This design was run with modified .lib files in place of the original ASAP7 PDK's. Gate delays, capacitances and power were changed (see the excerpt below), so these are not the results of the original ASAP7. The PDK's .lef, .gds and wire RC files are unchanged.

==> src/rtl/cpu65_bus_pkg.sv <==
// Shared types for 65C02 external-bus targets: responder states, float fill
// value and the phi2 edge pair.
package cpu65_bus_pkg;
  typedef enum logic [2:0] {
    ST_IDLE,
    ST_RD_WAIT,
    ST_RD_DONE,
    ST_WR_CAP,
    ST_WR_REQ
  } resp_state_t;

  localparam logic [7:0] BUS_FLOAT = 8'hFF;

  typedef struct packed {
    logic rise;
    logic fall;
  } phi2_edge_t;
endpackage

==> src/rtl/phi2_edge_detect.sv <==
// Registers phi2 in the fclk domain and flags its rising/falling edges.
// The pulses are combinational against the registered copy.
module phi2_edge_detect
  import cpu65_bus_pkg::*;
(
  input  logic fclk,
  input  logic resb,
  input  logic phi2,
  output logic phi2_rise,
  output logic phi2_fall
);
  logic       phi2_q;
  phi2_edge_t edg;

  always_ff @(posedge fclk or negedge resb) begin
    if (!resb) phi2_q <= 1'b0;
    else       phi2_q <= phi2;
  end

  assign edg       = '{rise: phi2 & ~phi2_q, fall: ~phi2 & phi2_q};
  assign phi2_rise = edg.rise;
  assign phi2_fall = edg.fall;
endmodule

==> src/rtl/bus_target_responder.sv <==
// Target end of the 65C02 data bus: serves reads/writes inside a 2^WIN_W window
// through a req/ack memory port, stalling the core via RDY while reads are pending.
module bus_target_responder
  import cpu65_bus_pkg::*;
#(
  parameter logic [15:0] BASE_ADDR = 16'h8000,
  parameter int          WIN_W     = 12,
  parameter int          MAX_WAIT  = 15
) (
  input  logic             fclk,
  input  logic             resb,
  input  logic             phi2,
  input  logic             rwb,
  input  logic             be,
  input  logic [15:0]      addr,
  input  logic [7:0]       data_in,
  output logic [7:0]       data_out,
  output logic             data_oe,
  output logic             rdy,
  output logic             mem_req,
  output logic             mem_we,
  output logic [WIN_W-1:0] mem_addr,
  output logic [7:0]       mem_wdata,
  input  logic [7:0]       mem_rdata,
  input  logic             mem_ack,
  output logic             bus_err
);
  localparam logic [7:0] MAX_W8 = 8'(MAX_WAIT);

  resp_state_t state;
  logic        served;
  logic [7:0]  wait_cnt, cnt_inc;
  logic [7:0]  rd_buf;
  logic        hit, timeout;
  logic        phi2_fall, phi2_rise_unused;

  phi2_edge_detect u_edge (
    .fclk      (fclk),
    .resb      (resb),
    .phi2      (phi2),
    .phi2_rise (phi2_rise_unused),
    .phi2_fall (phi2_fall)
  );

  assign hit      = be && (addr[15:WIN_W] == BASE_ADDR[15:WIN_W]);
  assign cnt_inc  = wait_cnt + 8'd1;
  assign timeout  = (cnt_inc == MAX_W8);
  assign data_out = rd_buf;
  assign data_oe  = (state == ST_RD_DONE) && phi2 && be && rwb;
  // A new targeted cycle arriving while a posted write drains is held off.
  assign rdy      = !((state == ST_RD_WAIT) || ((state == ST_WR_REQ) && phi2 && hit));

  always_ff @(posedge fclk or negedge resb) begin
    if (!resb) begin
      state     <= ST_IDLE;
      served    <= 1'b0;
      wait_cnt  <= 8'd0;
      rd_buf    <= 8'd0;
      mem_req   <= 1'b0;
      mem_we    <= 1'b0;
      mem_addr  <= '0;
      mem_wdata <= 8'd0;
      bus_err   <= 1'b0;
    end else begin
      bus_err <= 1'b0;
      if (phi2_fall) served <= 1'b0;
      case (state)
        ST_IDLE: if (phi2 && hit && !served) begin
          mem_addr <= addr[WIN_W-1:0];
          served   <= 1'b1;
          if (rwb) begin
            mem_req  <= 1'b1;
            mem_we   <= 1'b0;
            wait_cnt <= 8'd0;
            state    <= ST_RD_WAIT;
          end else begin
            state <= ST_WR_CAP;
          end
        end
        // phi2 falling here is ignored: the core repeats the stalled cycle.
        ST_RD_WAIT: begin
          wait_cnt <= cnt_inc;
          if (mem_ack) begin
            rd_buf  <= mem_rdata;
            mem_req <= 1'b0;
            state   <= ST_RD_DONE;
          end else if (timeout) begin
            rd_buf  <= BUS_FLOAT;
            bus_err <= 1'b1;
            mem_req <= 1'b0;
            state   <= ST_RD_DONE;
          end
        end
        ST_RD_DONE: if (phi2_fall) state <= ST_IDLE;
        ST_WR_CAP: if (phi2_fall) begin
          mem_wdata <= data_in;
          mem_req   <= 1'b1;
          mem_we    <= 1'b1;
          wait_cnt  <= 8'd0;
          state     <= ST_WR_REQ;
        end
        ST_WR_REQ: begin
          wait_cnt <= cnt_inc;
          if (mem_ack || timeout) begin
            bus_err <= !mem_ack;
            mem_req <= 1'b0;
            mem_we  <= 1'b0;
            state   <= ST_IDLE;
          end
        end
        default: state <= ST_IDLE;
      endcase
    end
  end
endmodule

==> config.mk <==
export PLATFORM = asap7
export DESIGN_NAME = bus_target_responder
export DESIGN_NICKNAME = d
export VERILOG_FILES = /design/src/rtl/cpu65_bus_pkg.sv /design/src/rtl/phi2_edge_detect.sv /design/src/rtl/bus_target_responder.sv
export SDC_FILE = /design/constraint.sdc
export NUM_CORES = 1
export LEC_CHECK = 0
export ABC_AREA = 1
export ABC_CLOCK_PERIOD_IN_PS = 420
export BUFFER_PORTS_ARGS = -buffer_cell BUFx2_ASAP7_75t_R
export CORE_ASPECT_RATIO = 1.75
export CORE_MARGIN = 1
export CORE_UTILIZATION = 57
export CORNER = TC
export DETAILED_ROUTE_END_ITERATION = 16
export GPL_ROUTABILITY_DRIVEN = 0
export PLACE_DENSITY = 0.86
export SYNTH_ARGS = -nofsm -noshare
export SYNTH_HDL_FRONTEND = slang
export SYNTH_SLANG_ARGS = --single-unit
export TC_NLDM_LIB_FILES = /design/modified/asap7sc7p5t_AO_RVT_TT_nldm_211120.lib /design/modified/asap7sc7p5t_INVBUF_RVT_TT_nldm_220122.lib /design/modified/asap7sc7p5t_OA_RVT_TT_nldm_211120.lib /design/modified/asap7sc7p5t_SIMPLE_RVT_TT_nldm_211120.lib /design/modified/asap7sc7p5t_SEQ_RVT_TT_nldm_220123.lib
==> constraint.sdc <==
# times in ps, capacitances in fF
create_clock -name fclk -period 420 [get_ports fclk]
set_input_delay 63 -clock fclk [delete_from_list [all_inputs] [get_ports fclk]]
set_output_delay 63 -clock fclk [all_outputs]
set_load 10 [all_outputs]
==> asap7_excerpts/config.mk <==
# From asap7/config.mk (excerpt)
# The design's config.mk overrides what is set with ?=.
export DONT_USE_CELLS          = *x1p*_ASAP7* *xp*_ASAP7*
export DONT_USE_CELLS          += SDF* ICG*
export IO_PLACER_H             ?= M4
export IO_PLACER_V             ?= M5
export MIN_ROUTING_LAYER       ?= M2
export MIN_CLK_ROUTING_LAYER   ?= M4
export MAX_ROUTING_LAYER       ?= M7
==> asap7_excerpts/tech.lef <==
# From asap7/lef/asap7_tech_1x_201209.lef (excerpt)
LAYER M1
  TYPE ROUTING ;
  DIRECTION VERTICAL ;
  PITCH 0.036 ;
  WIDTH 0.018 ;
END M1
LAYER M2
  TYPE ROUTING ;
  DIRECTION HORIZONTAL ;
  WIDTH 0.018 ;
  PITCH 0.045 0.036 ;
END M2
LAYER M3
  TYPE ROUTING ;
  DIRECTION VERTICAL ;
  PITCH 0.036 ;
  WIDTH 0.018 ;
END M3
LAYER M4
  TYPE ROUTING ;
  DIRECTION HORIZONTAL ;
  PITCH 0.048 ;
  WIDTH 0.024 ;
END M4
LAYER M5
  TYPE ROUTING ;
  DIRECTION VERTICAL ;
  PITCH 0.048 ;
  WIDTH 0.024 ;
END M5
LAYER M6
  TYPE ROUTING ;
  DIRECTION HORIZONTAL ;
  PITCH 0.064 ;
  WIDTH 0.032 ;
END M6
LAYER M7
  TYPE ROUTING ;
  DIRECTION VERTICAL ;
  PITCH 0.064 ;
  WIDTH 0.032 ;
  TYPE ROUTING ;
  DIRECTION VERTICAL ;
END M7
# From asap7/lef/asap7sc7p5t_28_R_1x_220121a.lef (excerpt)
SITE asap7sc7p5t
  CLASS CORE ;
  SIZE 0.054 BY 0.270 ;
END asap7sc7p5t
==> asap7_excerpts/setRC.tcl <==
# From asap7/setRC.tcl (excerpt)
# Resistance in kohm and capacitance in fF, per um of wire. Final timing uses extracted values instead.
set_layer_rc -layer M2 -resistance 4.62311E-02 -capacitance 1.84542E-01
set_layer_rc -layer M3 -resistance 3.63251E-02 -capacitance 1.53955E-01
set_layer_rc -layer M4 -resistance 2.03083E-02 -capacitance 1.89434E-01
set_layer_rc -layer M5 -resistance 1.93005E-02 -capacitance 1.71593E-01
set_layer_rc -layer M6 -resistance 1.18619E-02 -capacitance 1.76146E-01
set_layer_rc -layer M7 -resistance 1.25311E-02 -capacitance 1.47030E-01
set_wire_rc -signal -resistance 3.23151E-02 -capacitance 1.73323E-01
set_wire_rc -clock -resistance 5.13971E-02 -capacitance 1.44549E-01
==> asap7_excerpts/modified/cells.lib <==
/* Modified .lib (not the original ASAP7 values) */
/* Excerpt of the modified library that the flow read. It holds, for a selection of cell families,
   the type with the most total area after synthesis of the first run. It also covers part of the
   worst setup path after synthesis of the first run. Some of that path's arcs have their delay
   table, with only the index points near the path's slews and loads. Further tables are examples,
   with their first few index points only. All files have the units and conditions of the first.
   Other cells, attributes and tables are omitted. */
/* /design/modified/asap7sc7p5t_AO_RVT_TT_nldm_211120.lib (modified) */
library (asap7sc7p5t_AO_RVT_TT_nldm_211120) {
  delay_model : table_lookup;
  capacitive_load_unit (1,ff);
  leakage_power_unit : "1pW";
  time_unit : "1ps";
  voltage_unit : "1V";
  input_threshold_pct_fall : 50;
  input_threshold_pct_rise : 50;
  nom_voltage : 0.7;
  output_threshold_pct_fall : 50;
  output_threshold_pct_rise : 50;
  slew_lower_threshold_pct_fall : 10;
  slew_lower_threshold_pct_rise : 10;
  slew_upper_threshold_pct_fall : 90;
  slew_upper_threshold_pct_rise : 90;
  lu_table_template (delay_template_7x7_x1) {
    variable_1 : input_net_transition;
    variable_2 : total_output_net_capacitance;
  }
  cell (AO21x1_ASAP7_75t_R) {
    area : 0.08748;
    leakage_power () {
      value : 105.56;
    }
    pin (Y) {
      direction : output;
      function : "(A1 * A2) + (B)";
    }
    pin (A1) {
      direction : input;
      capacitance : 0.67835;
      rise_capacitance : 0.67835;
      fall_capacitance : 0.667924;
    }
    pin (A2) {
      direction : input;
      capacitance : 0.695424;
      rise_capacitance : 0.695424;
      fall_capacitance : 0.694924;
    }
    pin (B) {
      direction : input;
      capacitance : 0.696299;
      rise_capacitance : 0.688702;
      fall_capacitance : 0.696299;
    }
  }
  cell (AOI21x1_ASAP7_75t_R) {
    area : 0.11664;
    pin (Y) {
      direction : output;
      function : "(!A1 * !B) + (!A2 * !B)";
      timing () {
        related_pin : "A2";
        timing_sense : negative_unate;
        timing_type : combinational;
        cell_fall (delay_template_7x7_x1) {
          index_1 ("10, 20");
          index_2 ("1.44, 2.88, 5.76, 11.52");
          values ( \
            "8.46579, 11.618, 17.8608, 30.3079", \
            "10.1547, 13.4526, 19.7147, 32.1684" \
          );
        }
      }
    }
    pin (A1) {
      direction : input;
      capacitance : 1.35727;
      rise_capacitance : 1.34057;
      fall_capacitance : 1.35727;
    }
    pin (A2) {
      direction : input;
      capacitance : 1.17521;
      rise_capacitance : 1.17521;
      fall_capacitance : 1.17421;
    }
    pin (B) {
      direction : input;
      capacitance : 1.38393;
      rise_capacitance : 1.38393;
      fall_capacitance : 1.38153;
    }
  }
}
/* /design/modified/asap7sc7p5t_INVBUF_RVT_TT_nldm_220122.lib (modified) */
library (asap7sc7p5t_INVBUF_RVT_TT_nldm_211120) {
  lu_table_template (delay_template_7x7_x1) {
    variable_1 : input_net_transition;
    variable_2 : total_output_net_capacitance;
  }
  power_lut_template (power_template_7x7_x1) {
    variable_1 : input_transition_time;
    variable_2 : total_output_net_capacitance;
  }
  cell (BUFx2_ASAP7_75t_R) {
    area : 0.0729;
    leakage_power () {
      value : 75.0343;
    }
    pin (Y) {
      direction : output;
      function : "A";
      timing () {
        related_pin : "A";
        timing_sense : positive_unate;
        timing_type : combinational;
        cell_rise (delay_template_7x7_x1) {
          index_1 ("5, 10, 20");
          index_2 ("1.44, 2.88, 5.76");
          values ( \
            "13.1971, 15.7809, 20.437", \
            "14.5824, 17.1119, 21.8533", \
            "17.0999, 19.6466, 24.282" \
          );
        }
      }
    }
    pin (A) {
      direction : input;
      capacitance : 0.491537;
      rise_capacitance : 0.491537;
      fall_capacitance : 0.491492;
    }
  }
  cell (INVx1_ASAP7_75t_R) {
    area : 0.04374;
    leakage_power () {
      value : 47.0661;
    }
    pin (Y) {
      direction : output;
      function : "!A";
      internal_power () {
        related_pin : "A";
        rise_power (power_template_7x7_x1) {
          index_1 ("5, 10");
          index_2 ("0.72, 1.44, 2.88");
          values ( \
            "0.168991, 0.173412, 0.176399", \
            "0.161569, 0.165741, 0.167018" \
          );
        }
      }
    }
    pin (A) {
      direction : input;
      capacitance : 0.787309;
      rise_capacitance : 0.787309;
      fall_capacitance : 0.786952;
    }
  }
  cell (INVx2_ASAP7_75t_R) {
    area : 0.05832;
    pin (Y) {
      direction : output;
      function : "!A";
      timing () {
        related_pin : "A";
        timing_sense : negative_unate;
        timing_type : combinational;
        cell_fall (delay_template_7x7_x1) {
          index_1 ("20, 40");
          index_2 ("1.44, 2.88, 5.76");
          values ( \
            "10.4586, 14.1454, 19.7363", \
            "13.7338, 18.8294, 26.4123" \
          );
        }
      }
    }
    pin (A) {
      direction : input;
      capacitance : 1.51487;
      rise_capacitance : 1.51487;
      fall_capacitance : 1.51334;
    }
  }
}
/* /design/modified/asap7sc7p5t_OA_RVT_TT_nldm_211120.lib (modified) */
library (asap7sc7p5t_OA_RVT_TT_nldm_211120) {
  lu_table_template (delay_template_7x7_x1) {
    variable_1 : input_net_transition;
    variable_2 : total_output_net_capacitance;
  }
  cell (OAI21x1_ASAP7_75t_R) {
    area : 0.11664;
    leakage_power () {
      value : 81.2493;
    }
    pin (Y) {
      direction : output;
      function : "(!A1 * !A2) + (!B)";
      timing () {
        related_pin : "A1";
        timing_sense : negative_unate;
        timing_type : combinational;
        cell_rise (delay_template_7x7_x1) {
          index_1 ("5, 10, 20");
          index_2 ("0.72, 1.44, 2.88");
          values ( \
            "9.09181, 11.5996, 16.5767", \
            "10.4268, 12.9598, 17.9683", \
            "13.1958, 15.8602, 20.8862" \
          );
        }
      }
    }
    pin (A1) {
      direction : input;
      capacitance : 1.435;
      rise_capacitance : 1.435;
      fall_capacitance : 1.41519;
    }
    pin (A2) {
      direction : input;
      capacitance : 1.22872;
      rise_capacitance : 1.22872;
      fall_capacitance : 1.22862;
    }
    pin (B) {
      direction : input;
      capacitance : 1.61339;
      rise_capacitance : 1.61063;
      fall_capacitance : 1.61339;
    }
  }
}
/* /design/modified/asap7sc7p5t_SIMPLE_RVT_TT_nldm_211120.lib (modified) */
library (asap7sc7p5t_SIMPLE_RVT_TT_nldm_211120) {
  lu_table_template (delay_template_7x7_x1) {
    variable_1 : input_net_transition;
    variable_2 : total_output_net_capacitance;
  }
  power_lut_template (power_template_7x7_x1) {
    variable_1 : input_transition_time;
    variable_2 : total_output_net_capacitance;
  }
  cell (AND2x2_ASAP7_75t_R) {
    area : 0.08748;
    leakage_power () {
      value : 86.8759;
    }
    pin (Y) {
      direction : output;
      function : "(A * B)";
      timing () {
        related_pin : "B";
        timing_sense : positive_unate;
        timing_type : combinational;
        cell_rise (delay_template_7x7_x1) {
          index_1 ("20, 40");
          index_2 ("1.44, 2.88");
          values ( \
            "16.8631, 19.3682", \
            "20.4299, 22.9963" \
          );
        }
      }
    }
    pin (A) {
      direction : input;
      capacitance : 0.570325;
      rise_capacitance : 0.570325;
      fall_capacitance : 0.554722;
    }
    pin (B) {
      direction : input;
      capacitance : 0.62106;
      rise_capacitance : 0.620709;
      fall_capacitance : 0.62106;
    }
  }
  cell (NAND2x2_ASAP7_75t_R) {
    area : 0.1458;
    leakage_power () {
      value : 96.7096;
    }
    pin (Y) {
      direction : output;
      function : "(!A) + (!B)";
      timing () {
        related_pin : "A";
        timing_sense : negative_unate;
        timing_type : combinational;
        cell_rise (delay_template_7x7_x1) {
          index_1 ("5, 10");
          index_2 ("1.44, 2.88, 5.76");
          values ( \
            "11.9573, 15.4792, 22.109", \
            "13.9217, 17.3956, 24.2324" \
          );
        }
      }
    }
    pin (A) {
      direction : input;
      capacitance : 1.96049;
      rise_capacitance : 1.96049;
      fall_capacitance : 1.88449;
    }
    pin (B) {
      direction : input;
      capacitance : 2.08031;
      rise_capacitance : 2.0789;
      fall_capacitance : 2.08031;
    }
  }
  cell (NOR2x1_ASAP7_75t_R) {
    area : 0.08748;
    leakage_power () {
      value : 82.8834;
    }
    pin (Y) {
      direction : output;
      function : "(!A * !B)";
      timing () {
        related_pin : "B";
        timing_sense : negative_unate;
        timing_type : combinational;
        cell_rise (delay_template_7x7_x1) {
          index_1 ("5, 10, 20, 40, 80");
          index_2 ("0.72, 1.44, 2.88");
          values ( \
            "6.08275, 8.26055, 12.4821", \
            "7.18795, 9.41976, 13.5956", \
            "9.08565, 11.7106, 16.001", \
            "11.5999, 15.1063, 20.6168", \
            "14.7262, 19.5049, 26.8626" \
          );
        }
      }
      internal_power () {
        related_pin : "B";
        rise_power (power_template_7x7_x1) {
          index_1 ("5, 10, 20");
          index_2 ("0.72, 1.44");
          values ( \
            "0.307909, 0.313944", \
            "0.298148, 0.307433", \
            "0.291445, 0.296393" \
          );
        }
      }
    }
    pin (A) {
      direction : input;
      capacitance : 1.15156;
      rise_capacitance : 1.1083;
      fall_capacitance : 1.15156;
    }
    pin (B) {
      direction : input;
      capacitance : 1.16976;
      rise_capacitance : 1.16976;
      fall_capacitance : 1.16692;
    }
  }
  cell (NOR3x2_ASAP7_75t_R) {
    area : 0.2916;
    pin (Y) {
      direction : output;
      function : "(!A * !B * !C)";
      timing () {
        related_pin : "A";
        timing_sense : negative_unate;
        timing_type : combinational;
        cell_rise (delay_template_7x7_x1) {
          index_1 ("20, 40");
          index_2 ("5.76, 11.52");
          values ( \
            "16.7213, 25.3141", \
            "20.9032, 29.6955" \
          );
        }
      }
    }
    pin (A) {
      direction : input;
      capacitance : 3.06228;
      rise_capacitance : 3.06228;
      fall_capacitance : 3.05326;
    }
    pin (B) {
      direction : input;
      capacitance : 2.99476;
      rise_capacitance : 2.87755;
      fall_capacitance : 2.99476;
    }
    pin (C) {
      direction : input;
      capacitance : 2.76262;
      rise_capacitance : 2.63257;
      fall_capacitance : 2.76262;
    }
  }
  cell (OR4x1_ASAP7_75t_R) {
    area : 0.10206;
    leakage_power () {
      value : 72.8381;
    }
    pin (Y) {
      direction : output;
      function : "(A) + (B) + (C) + (D)";
      timing () {
        related_pin : "A";
        timing_sense : positive_unate;
        timing_type : combinational;
        cell_rise (delay_template_7x7_x1) {
          index_1 ("5, 10");
          index_2 ("0.72, 1.44, 2.88");
          values ( \
            "12.8217, 15.7341, 21.2659", \
            "14.4318, 17.3305, 22.8675" \
          );
        }
      }
    }
    pin (A) {
      direction : input;
      capacitance : 0.667716;
      rise_capacitance : 0.667716;
      fall_capacitance : 0.663598;
    }
    pin (B) {
      direction : input;
      capacitance : 0.618078;
      rise_capacitance : 0.606003;
      fall_capacitance : 0.618078;
    }
    pin (C) {
      direction : input;
      capacitance : 0.61351;
      rise_capacitance : 0.601472;
      fall_capacitance : 0.61351;
    }
    pin (D) {
      direction : input;
      capacitance : 0.6353;
      rise_capacitance : 0.621367;
      fall_capacitance : 0.6353;
    }
  }
  cell (TIEHIx1_ASAP7_75t_R) {
    area : 0.04374;
    leakage_power () {
      value : 0.719003;
    }
    pin (H) {
      direction : output;
      function : "1";
    }
  }
  cell (XOR2x1_ASAP7_75t_R) {
    area : 0.17496;
    leakage_power () {
      value : 134.601;
    }
    pin (Y) {
      direction : output;
      function : "(A * !B) + (!A * B)";
      timing () {
        related_pin : "A";
        timing_sense : positive_unate;
        timing_type : combinational;
        when : "!B";
        cell_rise (delay_template_7x7_x1) {
          index_1 ("5, 10, 20");
          index_2 ("0.72, 1.44, 2.88");
          values ( \
            "12.5483, 14.8499, 19.1362", \
            "13.7966, 16.053, 20.3533", \
            "16.1433, 18.3772, 22.6628" \
          );
        }
      }
    }
    pin (A) {
      direction : input;
      capacitance : 1.88356;
      rise_capacitance : 1.88356;
      fall_capacitance : 1.86345;
    }
    pin (B) {
      direction : input;
      capacitance : 1.888;
      rise_capacitance : 1.888;
      fall_capacitance : 1.83619;
    }
  }
}
/* /design/modified/asap7sc7p5t_SEQ_RVT_TT_nldm_220123.lib (modified) */
library (asap7sc7p5t_SEQ_RVT_TT_nldm_220123) {
  lu_table_template (delay_template_7x7) {
    variable_1 : input_net_transition;
    variable_2 : total_output_net_capacitance;
  }
  power_lut_template (passive_power_template_7x1) {
    variable_1 : input_transition_time;
  }
  cell (DFFASRHQNx1_ASAP7_75t_R) {
    area : 0.37908;
    leakage_power () {
      value : 233.73;
    }
    pin (QN) {
      direction : output;
      function : "IQN";
      timing () {
        related_pin : "CLK";
        timing_sense : non_unate;
        timing_type : rising_edge;
        cell_rise (delay_template_7x7) {
          index_1 ("5, 10, 20");
          index_2 ("0.72, 1.44");
          values ( \
            "36.9259, 40.6603", \
            "38.1677, 41.9008", \
            "40.5836, 44.3292" \
          );
        }
      }
    }
    pin (CLK) {
      direction : input;
      capacitance : 0.393464;
      rise_capacitance : 0.393464;
      fall_capacitance : 0.391932;
      internal_power () {
        when : "(!D * !RESETN * !SETN * !QN)";
        rise_power (passive_power_template_7x1) {
          index_1 ("5, 10");
          values ( \
            "0.309736, 0.306365" \
          );
        }
      }
    }
    pin (D) {
      direction : input;
      capacitance : 0.477427;
      rise_capacitance : 0.477427;
      fall_capacitance : 0.474942;
    }
    pin (RESETN) {
      direction : input;
      capacitance : 0.628821;
      rise_capacitance : 0.628821;
      fall_capacitance : 0.626725;
    }
    pin (SETN) {
      direction : input;
      capacitance : 0.917532;
      rise_capacitance : 0.915654;
      fall_capacitance : 0.917532;
    }
    ff (IQN,IQNN) {
      clear : "!SETN";
      clocked_on : "CLK";
      next_state : "!D";
      preset : "!RESETN";
    }
  }
}
Results with the modified .lib:
Yosys cells after proc, flatten, opt, wreduce, memory -nomap -nowiden
Index checks and enable logic that the tools add are counted.

Eq/ne operators: 12. Reduce and logical (&&, ||, !) cells: 26. Mux-type cells: 31. Bitwise logic cells: 2. Add/sub/neg operators: 1.

Operator list (number): 8-bit two-way mux (5); 8-bit case mux with 3 select lines (1); 3-bit two-way mux (6); 3-bit case mux with 5 select lines (1); 1-bit two-way mux (14); 5-bit AND reduction (2); 8-bit by 1-bit adder with 8-bit output (second input constant) (1); 8-bit by 4-bit equality test with 1-bit output (second input constant) (1); 1-bit logical AND (8); 2-bit != test (second input constant) (4); 3-bit by 2-bit equality test with 1-bit output (second input constant) (2); 2-bit AND reduction (3); 6-bit AND reduction (1); 3-bit nonzero test (2); 4-bit equality test (second input constant) (1); 1-bit case mux with 4 select lines (1); 4-bit AND reduction (1); 4-bit nonzero test (1); 3-bit by 1-bit equality test with 1-bit output (second input constant) (1); 3-bit equality test (second input constant) (1); 1-bit zero test (3); 3-bit zero test (1); 3-bit != test (second input constant) (1); 1-bit case mux with 3 select lines (1); 8 further kinds (9).

Flip-flop bits (word level): 44. Bits of input ports: 38. Logic and storage cells: 82. Output and inout port bits: 33.

Logic depth before layout (Yosys ltp)
Gate-level depths: netlist of the first run.

Depth in word-level cells: 6. Depth in mapped cells: 9. Depth with buffers taken out: 9.

By module
From an unflattened synthesis of the first run, not the netlist that was laid out.

Cell total of the unflattened synthesis: 241. Area total of the unflattened synthesis: 33.257 µm².

Modules (own cells, without submodules): bus_target_responder (area an instance 32.601 µm², cells each 237, times used 1, sequential area each 16.300 µm²); phi2_edge_detect (area an instance 0.656 µm², cells each 4, times used 1, sequential area each 0.379 µm²).

Worst setup path after synthesis of the first run
OpenSTA, ideal clock, no wires.

Kind: input to register. From: in phi2. To: reg wait_cnt[1]. Data arrival time: 210.1 ps. Stages on the path: 9. Library setup time: 13.4 ps. Required time: 406.6 ps. Buffers on the path: 0. Path slack: 196.5 ps. Cell sequence: AND2x2 > AND4x1 > AND2x2 > AOI21x1 > NOR3x2 > INVx2 > NOR2x1 > NOR2x1 > NOR2x1.

Cells in the longest elaborated chain, start to end: 4. Elaborated cells on any way between the ends: 7. Classes of those cells: 2 x eq/ne; 2 x bitwise; 3 x reduce/logical.

RTL lines: start, declared (line bus_target_responder.sv:12) `input logic phi2,`; 1-bit inverter or 1-bit logical AND (tied branches) (line phi2_edge_detect.sv:20, bus_target_responder.sv:68); 1-bit bitwise AND or 1-bit logical AND (tied branches) (line phi2_edge_detect.sv:20, bus_target_responder.sv:68); 2-bit != test (no line); 4-bit AND reduction (no line) (*); end signal, assigned (line bus_target_responder.sv:82) `wait_cnt <= cnt_inc;`; end signal, assigned (line bus_target_responder.sv:103) `wait_cnt <= cnt_inc;`; end, declared (line bus_target_responder.sv:32) `logic [7:0] wait_cnt, cnt_inc;`.

Every way passes the cells marked *; elsewhere a longest branch is shown, timed or not. A chain may end at the register's enable or synchronous reset.

Worst setup path after layout of the first run
From: reg state[0]. To: out rdy.

Cells in the longest elaborated chain, start to end: 5. Elaborated cells on any way between the ends: 6. Classes of those cells: 2 x eq/ne; 4 x reduce/logical.

RTL lines: start, declared (line bus_target_responder.sv:30) `resp_state_t state;`; start signal, assigned (line bus_target_responder.sv:55) `state <= ST_IDLE;`; start signal, assigned (line bus_target_responder.sv:75) `state <= ST_RD_WAIT;`; start signal, assigned (line bus_target_responder.sv:77) `state <= ST_WR_CAP;`; 3-bit equality test (line bus_target_responder.sv:51) `assign rdy = !((state == ST_RD_WAIT) || ((state == ST_WR_REQ) && phi2 && hit));`; 1-bit logical AND (2 in a row) (line bus_target_responder.sv:51); 1-bit logical OR (*) (line bus_target_responder.sv:51); 1-bit zero test (*) (line bus_target_responder.sv:51); end, declared (line bus_target_responder.sv:19) `output logic rdy,`.

Marks and branches as above.

The excerpt's cells in the synthesized netlist of the first run
Cells by type: DFFASRHQNx1 (number 44, total area 16.680 µm²); NOR2x1 (number 33, total area 2.887 µm²); INVx1 (number 58, total area 2.537 µm²); AO21x1 (number 25, total area 2.187 µm²); AOI21x1 (number 12, total area 1.400 µm²); AND2x2 (number 12, total area 1.050 µm²); OAI21x1 (number 5, total area 0.583 µm²); BUFx2 (number 5, total area 0.364 µm²); NOR3x2 (number 1, total area 0.292 µm²); XOR2x1 (number 1, total area 0.175 µm²); NAND2x2 (number 1, total area 0.146 µm²); INVx2 (number 2, total area 0.117 µm²); OR4x1 (number 1, total area 0.102 µm²); TIEHIx1 (number 1, total area 0.044 µm²); other types (15) (number 37, total area 4.432 µm²); all cells (number 238, total area 32.995 µm²).

Slew, load and delay along the worst setup path after synthesis of the first run
OpenSTA, ideal clock, no wires.

Kind: input to register. Input arrival: 63.0 ps.

Arcs: AND2x2 (pins A -> Y, transitions rise -> rise, input transition 0.0 ps, fanout 2, output load 1.25 fF, arc delay 12.5 ps, arrival at the output 75.5 ps); AND4x1 (pins A -> Y, transitions rise -> rise, input transition 7.7 ps, fanout 3, output load 2.49 fF, arc delay 25.4 ps, arrival at the output 100.9 ps); AND2x2 (pins B -> Y, transitions rise -> rise, input transition 20.8 ps, fanout 2, output load 2.40 fF, arc delay 18.7 ps, arrival at the output 119.6 ps); AOI21x1 (pins A2 -> Y, transitions rise -> fall, input transition 11.2 ps, fanout 2, output load 4.43 fF, arc delay 15.2 ps, arrival at the output 134.8 ps); NOR3x2 (pins A -> Y, transitions fall -> rise, input transition 25.5 ps, fanout 8, output load 8.74 fF, arc delay 22.3 ps, arrival at the output 157.2 ps); INVx2 (pins A -> Y, transitions rise -> fall, input transition 35.3 ps, fanout 5, output load 3.83 fF, arc delay 20.1 ps, arrival at the output 177.2 ps); NOR2x1 (pins B -> Y, transitions fall -> rise, input transition 22.5 ps, fanout 2, output load 2.55 fF, arc delay 15.6 ps, arrival at the output 192.8 ps); NOR2x1 (pins B -> Y, transitions rise -> fall, input transition 22.2 ps, fanout 1, output load 1.17 fF, arc delay 10.4 ps, arrival at the output 203.3 ps); NOR2x1 (pins B -> Y, transitions fall -> rise, input transition 12.4 ps, fanout 1, output load 0.48 fF, arc delay 6.9 ps, arrival at the output 210.1 ps).

Data arrival time: 210.1 ps. Required time: 406.6 ps. Path slack: 196.5 ps.

Results with the modified .lib:
==> results.rst, run 1 <==
.. list-table::
   :header-rows: 1

   * - Metric
     - Value
   * - Result of the run
     - finished clean
   * - Die Y
     - 12.1 µm
   * - Worst setup SP type
     - register
   * - Row count
     - 36
   * - Via/cell ratio
     - 5.53
   * - Clock transition at the register clock pins on the worst setup and hold paths after CTS
     - 26 ps
   * - Family with the most delay on the worst path
     - buffers and inverters
   * - Origin of the worst min-delay path
     - phi2
   * - Final clock skew
     - 3.30 ps
   * - Total power divided by cell area
     - 18,700 mW/mm²
   * - Cells after Synth
     - 238
   * - Flip-flop and latch count after synthesis
     - 44
   * - Highest metal used
     - M5
   * - Global-route wire length before repair
     - 1030 µm
   * - Average footprint of a synthesized cell
     - 0.139 µm²
   * - Worst rel slew slack
     - 46.1%
   * - Number of buffers inserted for hold repair after clock tree synthesis
     - 0
   * - TritonCTS sink count
     - 44
   * - Number of distinct standard cells referenced by the synthesized netlist
     - 29
   * - Die outline area
     - 93.5 µm²
   * - Buf/Inv on CP
     - 2
   * - WL M2
     - 187 µm
   * - Final Cell Area
     - 42.3 µm²
   * - CTS buffer count
     - 5
   * - Final global-route overflow total
     - 0
   * - Hold Path Class
     - primary input to register
   * - Remaining number of nets flagged by the antenna check after routing
     - 0
   * - Worst EP required
     - 357 ps
   * - Amount of wire on M4 after detailed routing
     - 56 µm
   * - Layout overhead on the synthesized area
     - 28.2%
   * - Beginning of the worst register-to-register path
     - wait_cnt[0]
   * - Post-Synthesis Cell Area
     - 33.0 µm²
   * - Maximum net fanout on the critical path
     - 6
   * - Cells along the critical path
     - INVx1 > AND3x1 > AOI21x1 > BUFx2
   * - IO Pins
     - 71
   * - Worst setup path startpoint
     - state[0]
   * - Layout fillers
     - 310
   * - Share of synthesized area occupied by flip-flops and latches
     - 50.6%
   * - Post-Route WL
     - 610 µm
   * - Endpoints failing setup
     - 0
   * - Input/output buffers
     - 70
   * - Total number of yosys warnings
     - 1
   * - Number of diodes added for antenna fixing
     - 0
   * - Setup fix buffers added after clock tree synthesis
     - 0
   * - CTS H-tree lvls
     - 2
   * - Number of DRC markers after the initial detailed-route iteration
     - 54
   * - Area inside the core boundary
     - 55.6 µm²
   * - Crit end category
     - output pin
   * - Post-DP Area
     - 41.6 µm²
   * - Final Max Tran Viols
     - 0
   * - Starting utilization of the core area
     - 59.3%
   * - Max Clock Freq
     - 3600 MHz
   * - Cell at the root of the clock tree
     - BUFx2
   * - Slew at the pin closest to its max-slew limit
     - 172 ps
   * - Number of gates resized after cts
     - 0
   * - Post-route setup TNS
     - 0 ps
   * - First-pass iteration count of the detailed router
     - 2
   * - Signal arrival time at the worst endpoint
     - 215 ps
   * - Cell with the largest stage delay on the worst path
     - DFFASRHQNx1
   * - Hold Fails Final Rpt
     - 0
   * - Average routed wire per standard cell
     - 1.44 µm
   * - Later-pin clock latency in the skew report
     - 39 ps
   * - Maximum number of pins on one net before global-route repair
     - 45
   * - Horizontal die dimension
     - 7.75 µm
   * - Number of global-route vias before repair
     - 2,292
   * - Fin crit share
     - 66.1%
   * - Post-layout net count
     - 390
   * - Type of the worst setup path
     - register to output pin
   * - # Max-Cap Violations
     - 0
   * - Max Buffers Root-to-Sink
     - 2
   * - Setup repair after global routing missed its margin
     - false
   * - Total number of vias
     - 2,352
   * - DPL Wire Length
     - 491 µm
   * - Final worst path period need
     - 278 ps
   * - Tot GR Track Use
     - 8.48%
   * - Fraction of final layout cells sized beyond drive strength 1
     - 29.7%
   * - Count of unresolved DRC violations after routing
     - 0
   * - M3 Wirelength
     - 319 µm
   * - Static leakage power
     - 20.5 nW
   * - CTS tree
     - built
   * - Delay of the slowest cell on the worst path
     - 57 ps
   * - Worst voltage drop across the vdd grid
     - 9070 µV
[synthesized netlist by cell type]
cell type | n | area (µm²)
INVx1 | 58 | 2.54
DFFASRHQNx1 | 44 | 16.7
NOR2x1 | 33 | 2.89
AO21x1 | 25 | 2.19
AND2x2 | 12 | 1.05
AOI21x1 | 12 | 1.40
AND3x1 | 9 | 0.787
AOI22x1 | 8 | 1.17
BUFx2 | 5 | 0.365
OAI21x1 | 5 | 0.583
AO22x1 | 3 | 0.394
NOR2x2 | 3 | 0.437
OA21x2 | 3 | 0.306
INVx2 | 2 | 0.117
NOR3x1 | 2 | 0.321
AND2x4 | 1 | 0.146
AND3x2 | 1 | 0.102
AND4x1 | 1 | 0.102
AND4x2 | 1 | 0.117
AND5x1 | 1 | 0.117
BUFx4f | 1 | 0.117
INVx3 | 1 | 0.0729
NAND2x2 | 1 | 0.146
NOR3x2 | 1 | 0.292
OR3x1 | 1 | 0.0875
OR4x1 | 1 | 0.102
TIEHIx1 | 1 | 0.0437
XOR2x1 | 1 | 0.175
XOR2x2 | 1 | 0.160
[area by class of cell]
cell class,count,area (µm²),share of cell area (%)
multi-input cells,126,13.1,30.9
clock inverters,1,0.0583,0.138
clock buffers,7,0.642,1.52
well taps,72,2.10,4.96
inverters,61,2.73,6.45
repair buffers,70,5.10,12.1
tie cells,44,1.92,4.55
flip-flops and latches,44,16.7,39.4
[registers in the layout, summed over array words and instances (netlist names)]
register,count
state,3
data_out,8
mem_we,1
mem_req,1
mem_wdata,8
u_edge.phi2_q,1
bus_err,1
wait_cnt,8
mem_addr,12
served,1
[kinds of logic (layout without fill, tap and decap cells)]
family,count (synthesis),count (layout),share of synthesized area (%)
compound gates,56,56,18.3
xor+xnor,2,2,1.02
buf+inv,67,139,9.72
flops,44,44,50.6
other cells,1,44,0.133
simple gates,68,68,20.3
[power breakdown]
part | internal, mW | switching (mW)
clock network | 0.0288 | 0.0350
logic | 0.162 | 0.302
registers | 0.218 | 0.0466
total | 0.409 | 0.383
[path summary, 6_finish.rpt]
kind                                       to  slack (ps)  depth (start not counted)
worst max-delay path                      rdy         142                          4
min in group asynchronous            state[0]          46                          1
worst min register to register    data_out[6]          43                          1
worst max register to register    data_out[4]         180                          8
max in group asynchronous         wait_cnt[5]         345                          1
worst min-delay path            u_edge.phi2_q          24                          1
[per-layer routing]
| layer | up-vias | track usage [%] |
|---|---|---|
| M6 | 0 | 0 |
| M1 | 917 | - |
| M7 | - | 0 |
| M3 | 151 | 17.7 |
| M2 | 1231 | 17.1 |
| M4 | 53 | 2.27 |
| M5 | 0 | 4.48 |
[placed cells by master, fill, tap and decap left out, types with 2 or more instances in the layout]
| cell | instances |
|---|---|
| DFFASRHQNx1 | 44 |
| NOR2x1 | 33 |
| AOI22x1 | 8 |
| TIEHIx1 | 44 |
| NOR3x1 | 2 |
| INVx1 | 58 |
| NOR2x2 | 3 |
| AO21x1 | 25 |
| OA21x2 | 3 |
| AND2x2 | 12 |
| AND3x1 | 9 |
| AO22x1 | 3 |
| INVx2 | 3 |
| OAI21x1 | 5 |
| BUFx2 | 76 |
| AOI21x1 | 12 |
[metrics by stage]
step	total power, mW	hold WS [ps]	setup WS (ps)	instances	utilization [%]
5_1_grt	0.817	20.7	133	425	76.0
3_5_place_dp	0.733	43.6	164	417	74.8
2_1_floorplan	0.656	42.3	196	281	-
3_3_place_gp	0.729	43.4	168	417	74.8
4_1_cts	0.795	24.0	144	425	76.0
6_report	0.792	24.5	142	425	76.0
(Power assumes the default switching activity.)
==> run 2: changes to the inputs <==
--- a/config.mk
+++ b/config.mk
@@ -6,15 +6,15 @@
 export NUM_CORES = 1
 export LEC_CHECK = 0
 export ABC_AREA = 1
-export ABC_CLOCK_PERIOD_IN_PS = 420
+export ABC_CLOCK_PERIOD_IN_PS = 260
 export BUFFER_PORTS_ARGS = -buffer_cell BUFx2_ASAP7_75t_R
 export CORE_ASPECT_RATIO = 1.75
 export CORE_MARGIN = 1
-export CORE_UTILIZATION = 57
+export CORE_UTILIZATION = 53
 export CORNER = TC
 export DETAILED_ROUTE_END_ITERATION = 16
 export GPL_ROUTABILITY_DRIVEN = 0
-export PLACE_DENSITY = 0.86
+export PLACE_DENSITY = 0.81
 export SYNTH_ARGS = -nofsm -noshare
 export SYNTH_HDL_FRONTEND = slang
 export SYNTH_SLANG_ARGS = --single-unit
==> constraint.sdc (replaced) <==
# times in ps, capacitances in fF
create_clock -name fclk -period 260 [get_ports fclk]
set_input_delay 39 -clock fclk [delete_from_list [all_inputs] [get_ports fclk]]
set_output_delay 39 -clock fclk [all_outputs]
set_load 10 [all_outputs]
Results with the modified .lib:
==> run 2 against run 1 <==
Compared with the run above:
- clock power grew 82%
- clock skew grew 0.43 ps
- sequential share of layout area shrank 0.43 points
- largest power group unchanged
- highest routed layer unchanged
==> results.rst, run 2 (synthesis gave the netlist of run 1 again) <==
.. list-table::
   :header-rows: 1

   * - Metric
     - Value
   * - Type of the worst setup path
     - register to output pin
   * - Worst slack at placement
     - 26.5 ps (-138 ps)
   * - Result of the run
     - finished clean
   * - CTS tree
     - built
   * - Hold Path Class
     - primary input to register
   * - Origin of the worst min-delay path
     - data_in[2]
   * - Endpoints failing setup
     - 0 (unchanged)
   * - Die Y
     - 12.4 µm (+3.1%)
   * - Worst EP required
     - 221 ps (-136 ps)
   * - Worst rel slew slack
     - 58.1% (+12 points)
   * - Tot GR Track Use
     - 8.34% (-0.14 points)
   * - Maximum number of pins on one net before global-route repair
     - 45 (unchanged)
   * - Slew at the pin closest to its max-slew limit
     - 134 ps (-38.5 ps)
   * - Number of standard cells in the layout, taps in and fillers out
     - 431 (+1.4%)
   * - Flip-flop count of the largest register, all copies and words added
     - 12 (unchanged)
   * - Delay of the slowest cell on the worst path
     - 57 ps (about the same)
   * - Maximum net fanout on the critical path
     - 6 (unchanged)
   * - Cells along the critical path
     - INVx1 > AND3x2 > AOI21x1 > BUFx2
   * - # Max-Cap Violations
     - 0 (unchanged)
   * - Area of combinational cells with multiple inputs
     - 13.1 µm² (+0.11%)
   * - Input/output buffers
     - 70 (unchanged)
   * - Crit end category
     - output pin
   * - CTS buffer count
     - 5 (unchanged)
   * - Worst reg-to-reg path cell count
     - 8 (unchanged)
   * - Clock share of power
     - 8.9% (+0.9 points)
   * - Final worst setup slack
     - 15.0 ps (-127 ps)
   * - Most common library cell in the layout ignoring fill and taps
     - BUFx2
   * - Most frequent cells in the layout
     - BUFx2, INVx1, DFFASRHQNx1, TIEHIx1, NOR2x1
   * - Hold Fails Final Rpt
     - 0 (unchanged)
   * - Relative contribution of sequential cells to total power
     - 33.0% (-0.4 points)
   * - Remaining number of nets flagged by the antenna check after routing
     - 0 (unchanged)
   * - Final worst path period need
     - 245 ps
   * - TritonCTS sink count
     - 44 (unchanged)
   * - NetSw
     - 0.622 mW (+62%)
   * - Clock transition at the register clock pins on the worst setup and hold paths after CTS
     - 27 ps (about the same)
   * - Layout fillers
     - 354 (+14%)
   * - Post-route setup TNS
     - 0 ps (unchanged)
   * - Cell total after placement
     - 422 (+1.2%)
   * - Count of unresolved DRC violations after routing
     - 0 (unchanged)
   * - Horizontal die dimension
     - 7.96 µm (+2.7%)
   * - Share of power burned in combinational logic
     - 58.1% (-0.4 points)
   * - Later-pin clock latency in the skew report
     - 40 ps (about the same)
   * - Number of global-route vias before repair
     - 2,397 (+4.6%)
   * - Worst setup SP type
     - register
   * - Final clock skew
     - 3.73 ps (+0.426 ps)
   * - Max Clock Freq
     - 4080 MHz
   * - Pwr Total
     - 1.30 mW (+64%)
   * - Cell internal pwr
     - 0.676 mW (+65%)
   * - End-of-flow core utilization
     - 70.8% (-5.2 points)
   * - Worst reg2reg path endpoint
     - data_out[6]
   * - Cell at the root of the clock tree
     - BUFx2
   * - Die outline area
     - 99.0 µm² (+5.9%)
   * - Worst voltage drop across the vdd grid
     - 18,200 µV (+100%)
   * - Reg-to-reg slack, setup
     - 22 ps (-158 ps)
   * - First-pass iteration count of the detailed router
     - 2 (unchanged)
   * - Worst Setup EP
     - rdy
   * - Area inside the core boundary
     - 60.4 µm² (+8.5%)
   * - CTS H-tree lvls
     - 2 (unchanged)
   * - Layout overhead on the synthesized area
     - 29.6%
   * - Global-route wire length before repair
     - 1040 µm (+0.49%)
   * - Largest reg by FF count
     - mem_addr
   * - Static leakage power
     - 20.9 nW (+1.9%)
   * - Switching share of power
     - 47.9% (-0.48 points)
   * - Fin crit share
     - 94.2%
   * - Total power divided by cell area
     - 30,300 mW/mm² (+62%)
   * - Average routed wire per standard cell
     - 1.47 µm (+2.5%)
   * - Setup fix buffers added after clock tree synthesis
     - 0 (unchanged)
   * - Total number of vias
     - 2,343 (-0.38%)
   * - Number of DRC markers after the initial detailed-route iteration
     - 23 (-57%)
   * - IO Pins
     - 71 (unchanged)
   * - Final global-route overflow total
     - 0 (unchanged)
   * - Row count
     - 38 (+5.6%)
   * - Beginning of the worst register-to-register path
     - wait_cnt[0]
   * - Total area of sequential cells
     - 16.7 µm² (unchanged)
   * - Post-layout net count
     - 392 (+0.51%)
   * - Post-Route WL
     - 634 µm (+3.9%)
   * - Setup repair after global routing missed its margin
     - false
   * - Final Max Tran Viols
     - 0 (unchanged)
   * - Worst Hold Depth
     - 2 (+1)
   * - Fraction of final layout cells sized beyond drive strength 1
     - 30.1% (+0.40 points)
   * - Worst setup path startpoint
     - state[0]
   * - Cell with the largest stage delay on the worst path
     - DFFASRHQNx1
   * - Signal arrival time at the worst endpoint
     - 206 ps (-9 ps)
   * - Starting utilization of the core area
     - 54.6% (-4.7 points)
   * - Via/cell ratio
     - 5.44 (-1.8%)
   * - Number of diodes added for antenna fixing
     - 0 (unchanged)
   * - Max Buffers Root-to-Sink
     - 2 (unchanged)
   * - DPL Wire Length
     - 512 µm (+4.3%)
[run 2: cell count changes in the layout (fill, tap and decap cells not counted), sizes merged]
cell and delta:
BUF +2
[run 2: final cells by class]
| cell class | count | area share [%] |
|---|---|---|
| sequential | 44 | 39.0 |
| multi-input combinational | 126 | 30.6 |
| inverter | 61 | 6.38 |
| clock inverter | 1 | 0.102 |
| timing repair buffer | 72 | 12.4 |
| clock buffer | 7 | 1.81 |
| tie | 44 | 4.50 |
| tap | 76 | 5.18 |
[run 2: per-layer routing]
layer | wire length, µm | track usage, %
M6 | 0 | 0
M5 | 46 | 4.34
M7 | 0 | 0
M3 | 351 | 18.9
M4 | 53 | 2.46
M2 | 183 | 14.8
[run 2: worst min-delay path by stage]
stage | to | slack [ps]
detailed placement | data_out[5] | 44
global route | mem_wdata[4] | 8
floorplan | bus_err | 24
CTS | mem_wdata[2] | 10
global placement | data_out[0] | 44
finish | mem_wdata[2] | 12
[run 2: worst max-delay path, delay by kind of cell (launching register included)]
kind / cells / cell delay, ps
compound gates: 1 / 10
flops: 1 / 57
simple gates: 1 / 38
buf+inv: 2 / 59
[run 2: power by group through the flow]
stage	clock [mW]	sequential (mW)	combinational, mW
final	0.116	0.428	0.754
after detailed placement	0	0.435	0.752
after floorplan	0	0.427	0.633
after CTS	0.118	0.428	0.755
after global routing	0.123	0.434	0.778
after global placement	0	0.434	0.747
[run 2: repair_timing]
| item | in CTS | in global routing |
|---|---|---|
| endpoints found under the hold margin | 1 | 0 |
| endpoints found under the setup margin | 0 | 1 |
| hold buffers | 1 | 0 |
| gates resized for setup | 0 | 1 |
[run 2: metrics by stage]
stage          area (µm²)  hold WS (ps)
2_1_floorplan        34.9          23.8
3_3_place_gp         41.9          43.8
3_5_place_dp         41.9          43.7
4_1_cts              42.7          10.0
5_1_grt              42.8          7.88
6_report             42.8          11.8
